### src/rtl/kpn_queue_write_arbiter.sv
// kpn_queue_write_arbiter
//   Shares the single write port of one KPN channel queue among N_REQ producer
//   processes. Round-robin arbitration, bursts bounded to MAX_BURST tokens per
//   grant, and blocking-write semantics: a granted producer waits while the
//   queue is full, so no token is ever dropped or duplicated.
// Ports
//   clk, reset  rising-edge clock, synchronous active-high reset
//   req         per-producer token-valid
//   data_in     per-producer token, producer i at [i*BITS_NUMBER +: BITS_NUMBER]
//   fifo_full   queue cannot accept a write this cycle
//   ack         one-hot, token of the granted producer accepted this cycle
//   fifo_wr     write strobe to the queue
//   fifo_data   token of the granted producer (meaningful when fifo_wr=1)
//   grant_id    granted producer (meaningful when busy=1)
//   busy        a grant is active
module kpn_queue_write_arbiter #(
  parameter int unsigned BITS_NUMBER = 16,
  parameter int unsigned N_REQ       = 4,
  parameter int unsigned ID_BITS     = 2,
  parameter int unsigned MAX_BURST   = 4
) (
  input  logic                         clk,
  input  logic                         reset,
  input  logic [N_REQ-1:0]             req,
  input  logic [N_REQ*BITS_NUMBER-1:0] data_in,
  input  logic                         fifo_full,
  output logic [N_REQ-1:0]             ack,
  output logic                         fifo_wr,
  output logic [BITS_NUMBER-1:0]       fifo_data,
  output logic [ID_BITS-1:0]           grant_id,
  output logic                         busy
);

  localparam int unsigned CNT_W = 4;

  typedef enum logic {
    IDLE  = 1'b0,
    GRANT = 1'b1
  } state_t;

  state_t             state;
  logic [ID_BITS-1:0] gid;
  logic [ID_BITS-1:0] last_gid;
  logic [ID_BITS-1:0] nxt_gid;
  logic [CNT_W-1:0]   burst_cnt;
  logic               req_sel;
  logic               acc;
  int                 rr_dist;
  int                 rr_best;

  // Select request and token of the granted producer.
  always_comb begin
    req_sel   = 1'b0;
    fifo_data = '0;
    for (int i = 0; i < N_REQ; i++) begin
      if (gid == ID_BITS'(i)) begin
        req_sel   = req[i];
        fifo_data = data_in[i*BITS_NUMBER +: BITS_NUMBER];
      end
    end
  end

  // Accept: full blocks the write; reset suppresses any in-flight token.
  always_comb begin
    acc = ~reset & (state == GRANT) & req_sel & ~fifo_full;
    fifo_wr = acc;
    for (int i = 0; i < N_REQ; i++) begin
      ack[i] = acc & (gid == ID_BITS'(i));
    end
    busy     = ~reset & (state == GRANT);
    grant_id = reset ? '0 : gid;
  end

  // Round-robin pick: smallest distance after last_gid among requesters.
  always_comb begin
    nxt_gid = '0;
    rr_best = int'(N_REQ);
    rr_dist = 0;
    for (int i = 0; i < N_REQ; i++) begin
      rr_dist = int'((32'(i) + 2 * N_REQ - 32'(last_gid) - 1) % N_REQ);
      if (req[i] && (rr_dist < rr_best)) begin
        rr_best = rr_dist;
        nxt_gid = ID_BITS'(i);
      end
    end
  end

  // Grant state machine.
  always_ff @(posedge clk) begin
    if (reset) begin
      state     <= IDLE;
      gid       <= '0;
      last_gid  <= ID_BITS'(N_REQ - 1);
      burst_cnt <= '0;
    end else begin
      case (state)
        IDLE: begin
          if (|req) begin
            gid       <= nxt_gid;
            burst_cnt <= '0;
            state     <= GRANT;
          end
        end
        GRANT: begin
          if (!req_sel) begin
            last_gid <= gid;
            state    <= IDLE;
          end else if (!fifo_full) begin
            if (burst_cnt == CNT_W'(MAX_BURST - 1)) begin
              last_gid <= gid;
              state    <= IDLE;
            end else begin
              burst_cnt <= burst_cnt + CNT_W'(1);
            end
          end
        end
        default: state <= IDLE;
      endcase
    end
  end

endmodule
### config.mk
export PLATFORM = ihp-sg13g2
export DESIGN_NAME = kpn_queue_write_arbiter
export DESIGN_NICKNAME = d
export VERILOG_FILES = /design/src/rtl/kpn_queue_write_arbiter.sv
export SDC_FILE = /design/constraint.sdc
export NUM_CORES = 1
export LEC_CHECK = 0
export ABC_AREA = 1
export BUFFER_PORTS_ARGS = -buffer_cell sg13g2_buf_2
export CORE_AREA = 22 22 91 94
export CTS_CLUSTER_DIAMETER = 200
export DETAILED_ROUTE_END_ITERATION = 6
export DIE_AREA = 0 0 113 116
export GPL_ROUTABILITY_DRIVEN = 0
export GPL_TIMING_DRIVEN = 0
export PLACE_DENSITY = 0.71
export SLEW_MARGIN = 20
export SYNTH_ARGS = -nofsm -noshare
export SYNTH_HDL_FRONTEND = slang
export SYNTH_SLANG_ARGS = --single-unit
### constraint.sdc
create_clock -name clk -period 1 [get_ports clk]
set_input_delay 0.1 -clock clk [delete_from_list [all_inputs] [get_ports clk]]
set_output_delay 0.1 -clock clk [all_outputs]
set_load 0.005 [all_outputs]
==> results of run 1 <==
## what timing repair did
action / in CTS / in global routing
endpoints found under the setup margin: 26 / 30
resized for setup: 47 / 20
pin swaps: 10 / 17
hold buffers: 0 / 0
setup buffers: 41 / 3
## path summary, 6_finish.rpt
| path | endpoint | depth (start not counted) | from | slack [ns] |
|---|---|---|---|---|
| worst min-delay path | gid[0]$_SDFFE_PP0P_ | 3 | req[1] | 0.13 |
| worst max-delay path | ack[0] | 10 | gid[0]$_SDFFE_PP0P_ | -0.21 |
| worst min register to register | burst_cnt[3]$_SDFFE_PP0P_ | 2 | burst_cnt[3]$_SDFFE_PP0P_ | 0.35 |
| worst max register to register | burst_cnt[0]$_SDFFE_PP0P_ | 10 | gid[0]$_SDFFE_PP0P_ | -0.10 |
## per-stage QoR
| step | instances | total power, mW | area, um^2 | TNS, ns |
|---|---|---|---|---|
| after global placement | 250 | 1.03 | 2550 | -1.61 |
| after global routing | 301 | 1.60 | 3420 | -6.23 |
| after detailed placement | 255 | 1.04 | 2580 | -2.53 |
| final | 301 | 1.53 | 3420 | -3.41 |
| after CTS | 300 | 1.39 | 3220 | -1.53 |
| after floorplan | 157 | 0.769 | 1700 | 0 |
## cells in the mapped netlist, types with 2 or more instances
master and number:
nor2_2 4, inv_1 17, dfrbpq_1 9, nand3_1 9, a21oi_1 10, buf_1 5, nand2_2 5, nor3_1 3
o21ai_1 10, inv_2 2, a22oi_1 32, nand2_1 25, nor2_1 13
## logic make-up after synthesis
| group | after synthesis | synth area share |
|---|---|---|
| flip-flops | 9 | 0.268 |
| AO/OA/AOI/OAI | 52 | 0.321 |
| buffers and inverters | 24 | 0.0872 |
| AND/OR/NAND/NOR | 63 | 0.319 |
| other | 1 | 0.00441 |
## area by class of cell
type                    instances  area [um^2]
clock buffers                   3         27.2
plain buffers                   5          152
repair buffers                140         1460
fillers                       230         1250
multi-input cells             115         1110
flip-flops and latches          9          445
clock inverters                 1         5.44
inverters                      19          154
tie cells                       9         65.3
## state kept, by name, summed over array words and instances, names as in the netlist
register	count
gid	2
last_gid	2
burst_cnt	4
state	1
## power breakdown
group | switching (mW) | total (mW) | internal, mW
Clock | 0.0859 | 0.149 | 0.0628
Combinational | 0.382 | 0.841 | 0.458
Sequential | 0.0248 | 0.540 | 0.515
## worst min-delay path, delay by kind of cell
| kind | cells | cell delay (ns) |
|---|---|---|
| compound gates | 1 | 0.05 |
| simple gates | 1 | 0.04 |
| buf+inv | 1 | 0.07 |
## layer usage
layer | wire length [um] | share of wire
Metal3 | 4350 | 0.48
Metal2 | 3820 | 0.42
Metal4 | 892 | 0.098
Metal5 | 0 | 0
==> flow_metrics.py, run 1 <==
metrics = {
    "run_status": {
        "status": "finished with violations",
        "violations": "negative setup slack",
    },
    "timing": {
        "clock_skew_ns": 0.000531,
        "slew_viol_final": 0,
        "timing.hold.ws_ns": 0.132,
        "finalCriticalPeriod_ns": 1.21,
        "fmax_mhz": 827,
        "setup_viol": 27,
        "fanout_violations": 0,
        "finalCritPeriodShare": 1.21,
        "hold_violations": 0,
        "tightest_slew_ns": 0.174,
        "slew-limit-headroom": 0.931,
        "fin_ws_ns": -0.209,
        "rsz0062_at_grt": "yes",
    },
    "critical_path": {
        "crit_top_cell": "nand2_2",
        "start_kind": "register",
        "crit_type": "reg2out",
        "end_kind": "output port",
        "worstPathCellList": "inv_2 > nand2_2 > nor2b_2 > nor2_2 > nand2_2 > nand2_2 > nor2_2 > inv_4 > nor2b_1 > buf_2",
        "critical_path_required_ns": 0.90,
        "worst-path-buf-inv": 3,
        "crit_fanout": 7,
        "worstPathArrival_ns": 1.11,
        "slowest_stage": "dfrbpq_2",
        "critPathTopFamily": "simple AND/OR/NAND/NOR gates",
        "max_stage_delay_ns": 0.23,
    },
    "floorplan": {
        "num_tap_cells": 0,
        "io-pin-count": 95,
        "die_area_um2": 13100,
        "die_w_um": 113,
        "fp.dieH_um": 116,
        "start_util": 0.352,
        "core_um2": 4670,
        "fp-row-count": 18,
    },
    "clock_tree": {
        "clk_pin_slew_ns": 0.06,
        "cts_tree": "built",
        "cts_max_level": 1,
        "root_buffer": "buf_2",
        "cts_sinks": 9,
        "cts_inserted_buffers": 3,
        "clock_latency_ns": 0.16,
        "clock_path_buffers": 2,
    },
    "yosys": {
        "synth_flop_cell": "dfrbpq_1",
        "ys_seq_area_frac": 0.268,
        "yosys_warnings": 1,
        "avgSynthCellArea_um2": 11.0,
        "ys_ff_latch": 9,
        "synthCells": 149,
        "synth_top_cells_by_area": "dfrbpq_1 27%, a22oi_1 21%, nand2_1 11%",
        "synth_top_cell_by_area": "dfrbpq_1",
        "synth_cell_types": 18,
        "syn_area_um2": 1650,
        "synth_top_area_frac": 0.268,
    },
    "global_routing": {
        "grt_pass1_wl_um": 11100,
        "grt_max_degree": 9,
        "grtUsagemetal4": 0.00107,
        "grt-ovfl-total": 0,
        "top_usage_layer": "Metal2",
        "grt_usage": 0.0783,
        "gr-usage-metal3": 0.135,
        "use_metal2": 0.181,
        "antenna_found_initial": 0,
        "grt_pass1_vias": 1615,
    },
    "pwr": {
        "ir_worst_vdd_uv": 6800,
        "p_per_area_nw_per_um2": 447,
        "leakage_nw": 111,
    },
    "route": {
        "num_vias": 1760,
        "post_drt_wl_per_cell_um": 30.1,
        "routed_wirelength_um": 9060,
        "drtPass1Iterations": 4,
        "dr.first_iter.drc_count": 158,
        "drc": 0,
        "final_antenna_net_count": 0,
        "viasPerCell": 5.85,
    },
    "finish": {
        "antenna_cells": 0,
        "final_nets": 373,
        "layout_common_cells": "97 x buf_2, 36 x buf_1, 32 x a22oi_1, 19 x nand2_1, 14 x inv_1",
        "final_common_cell": "buf_2",
        "drive_above_1_share": 0.482,
        "areaGrowthSynthToFinish_pct": 108,
        "fin_util": 0.732,
    },
    "run": {
        "maxCapViolCount": 0,
    },
    "placed_design": {
        "post-place-ws_ns": -0.177,
        "port_buffers": 93,
        "dp_hpwl_um": 5820,
    },
    "min_path": {
        "min_path_type": "in2reg",
    },
}
(Power assumes the default switching activity.)
==> run 2: changes to the inputs <==
PLACE_DENSITY = 0.74   (was 0.71)
clock period = 1.05 ns   (was 1 ns; I/O delays follow)
==> run 2 against run 1 <==
The flow still finishes with violations (negative setup slack). Final cell count decreased by 4.0%. Via count decreased by 12%. First-iteration DRC count decreased by 28%. Power decreased by 15%. Utilization decreased by 5.8 points. Cell area decreased by 8.0%. Critical endpoint is now burst_cnt[0]$_SDFFE_PP0P_. Highest routed layer is now Metal5.
==> flow_metrics.py, run 2 (synthesis results as in run 1) <==
metrics = {
    "run_status": {
        "status": "finished with violations",
        "violations": "negative setup slack",
    },
    "floorplan": {
        "core_um2": 4670,
        "io-pin-count": 95,
        "start_util": 0.352,
        "die_area_um2": 13100,
        "fp-row-count": 18,
        "die_w_um": 113,
        "fp.dieH_um": 116,
        "num_tap_cells": 0,
    },
    "critical_path": {
        "timing.rr.end": "burst_cnt[0]$_SDFFE_PP0P_",
        "max_stage_delay_ns": 0.23,
        "critPathLaunch": "gid[1]$_SDFFE_PP0P_",
        "r2r-start": "gid[1]$_SDFFE_PP0P_",
        "worstPathArrival_ns": 1.18,
        "crit_type": "reg2reg",
        "r2r_setup_slack_ns": -0.08,
        "worst-path-buf-inv": 3,
        "end_kind": "register",
        "critPathTopFamily": "simple AND/OR/NAND/NOR gates",
        "slowest_stage": "dfrbpq_2",
        "crit_top_cell": "nand2_2",
        "crit_fanout": 6,
        "critical_path_required_ns": 1.10,
        "rr_worst_depth": 10,
        "worstPathCellList": "inv_2 > nand2_2 > nor2_2 > nor2_2 > nand2_2 > buf_1 > nand3_1 > nand2_2 > buf_2 > a21oi_2",
        "start_kind": "register",
    },
    "clock_tree": {
        "clk_pin_slew_ns": 0.06,
        "cts_tree": "built",
        "root_buffer": "buf_2",
        "clock_latency_ns": 0.16,
        "hold_buffers": 0,
        "cts_max_level": 1,
        "cts_inserted_buffers": 3,
        "clock_path_buffers": 2,
        "cts_sinks": 9,
    },
    "finish": {
        "fill_cells": 241,
        "final_nets": 361,
        "largestRegisters": "burst_cnt x4, gid x2, last_gid x2",
        "final_common_cell": "buf_2",
        "layout_common_cells": "101 x buf_2, 32 x a22oi_1, 26 x buf_1, 20 x nand2_1, 14 x inv_1",
        "antenna_cells": 0,
        "top_register": "burst_cnt",
        "fin_cells": 289,
        "largest_reg_flops": 4,
        "drive_above_1_share": 0.495,
        "areaGrowthSynthToFinish_pct": 91.3,
    },
    "route": {
        "dr.first_iter.drc_count": 113,
        "dr_wl_metal3_um": 3940,
        "viasPerCell": 5.35,
        "final_antenna_net_count": 0,
        "top_layer_used": "Metal5",
        "drc": 0,
        "drtPass1Iterations": 4,
        "num_vias": 1547,
        "dr_wl_metal4_um": 302,
        "routed_wirelength_um": 7480,
        "post_drt_wl_per_cell_um": 25.9,
        "wl_metal2_um": 3230,
    },
    "global_routing": {
        "grt_pass1_vias": 1383,
        "grt_usage": 0.0668,
        "grt_max_degree": 9,
        "antenna_found_initial": 0,
        "grt_pass1_wl_um": 9450,
        "grt-ovfl-total": 0,
    },
    "timing": {
        "hold_violations": 0,
        "finalCritPeriodShare": 1.08,
        "finalCriticalPeriod_ns": 1.13,
        "tightest_slew_ns": 0.202,
        "fin_ws_ns": -0.0823,
        "clock_skew_ns": 0.00341,
        "slew_viol_final": 0,
        "rsz0062_at_grt": "yes",
        "slew-limit-headroom": 0.919,
        "setup_viol": 12,
        "fanout_violations": 0,
        "fmax_mhz": 883,
    },
    "pwr": {
        "p_per_area_nw_per_um2": 411,
        "p_switching_mw": 0.402,
        "total_power_mw": 1.29,
        "seq_power_share": 0.397,
        "cell_internal_pwr_mw": 0.891,
        "pwr-share-comb": 0.497,
        "ir_worst_vdd_uv": 4100,
        "leakage_nw": 122,
        "clock_power_share": 0.105,
        "switching_share": 0.311,
    },
    "run": {
        "maxCapViolCount": 0,
    },
    "placed_design": {
        "port_buffers": 93,
        "post-place-ws_ns": -0.142,
        "dp.cells": 255,
        "dp_hpwl_um": 5790,
    },
    "min_path": {
        "worstHoldEndpoint": "last_gid[0]$_SDFFE_PP1P_",
        "min_path_cells": 3,
        "min_path_type": "in2reg",
        "hp-start": "reset",
    },
}
run 2: cell count changes in the layout (fill, tap and decap cells not counted), moves of 2 or more:
cell	change
buf_8	-4
inv_8	-2
buf_2	+4
buf_1	-10
buf_16	-3
run 2: worst max path at each step:
stage	endpoint	slack, ns	depth (start not counted)
6_report	burst_cnt[0]$_SDFFE_PP0P_	-0.08	10
5_1_grt	ack[3]	-0.16	10
4_1_cts	fifo_data[4]	-0.06	8
3_5_place_dp	fifo_data[3]	-0.14	7
3_3_place_gp	fifo_data[1]	-0.05	6
2_1_floorplan	burst_cnt[1]$_SDFFE_PP0P_	0.15	8
run 2: layout make-up:
cell class / instances / area, um^2 / share of cell area
clock inverters: 1 / 5.44 / 0.00173
flip-flops and latches: 9 / 446 / 0.142
repair buffers: 128 / 1250 / 0.397
inverters: 19 / 136 / 0.0432
clock buffers: 3 / 27.2 / 0.00865
plain buffers: 5 / 109 / 0.0346
multi-input cells: 115 / 1110 / 0.352
tie cells: 9 / 65.3 / 0.0207
run 2: repair_timing:
item,CTS,global route
endpoints found under the setup margin,24,27
resized for setup,26,28
pin swaps,1,10
setup buffers,11,19
run 2: worst register-to-register path, stage delays in order (launching register included):
cell and delay, ns:
dfrbpq_2 0.23, inv_2 0.05, nand2_2 0.08, nor2_2 0.09, nor2_2 0.05, nand2_2 0.04
buf_1 0.07, nand3_1 0.16, nand2_2 0.11, buf_2 0.10, a21oi_2 0.04
run 2: routing by layer:
metal	vias to the layer above	global-route usage
Metal3	49	0.124
Metal1	800	-
Metal2	694	0.145
Metal5	-	0
Metal4	4	0
run 2: power by group through the flow:
stage,registers [mW],logic (mW),clock network (mW)
after global routing,0.516,0.693,0.159
after detailed placement,0.519,0.468,0
final,0.514,0.643,0.136
after global placement,0.518,0.459,0
after CTS,0.512,0.530,0.144
after floorplan,0.513,0.219,0
run 2: metrics by stage:
| stage | hold slack, ns | TNS (ns) | utilization | area, um^2 |
|---|---|---|---|---|
| after floorplan | 0.219 | 0 | - | 1700 |
| after detailed placement | 0.300 | -1.64 | 0.553 | 2580 |
| final | 0.143 | -0.644 | 0.674 | 3150 |
| after CTS | 0.138 | -0.614 | 0.599 | 2800 |
| after global routing | 0.133 | -2.32 | 0.674 | 3150 |
| after global placement | 0.302 | -0.553 | 0.545 | 2550 |
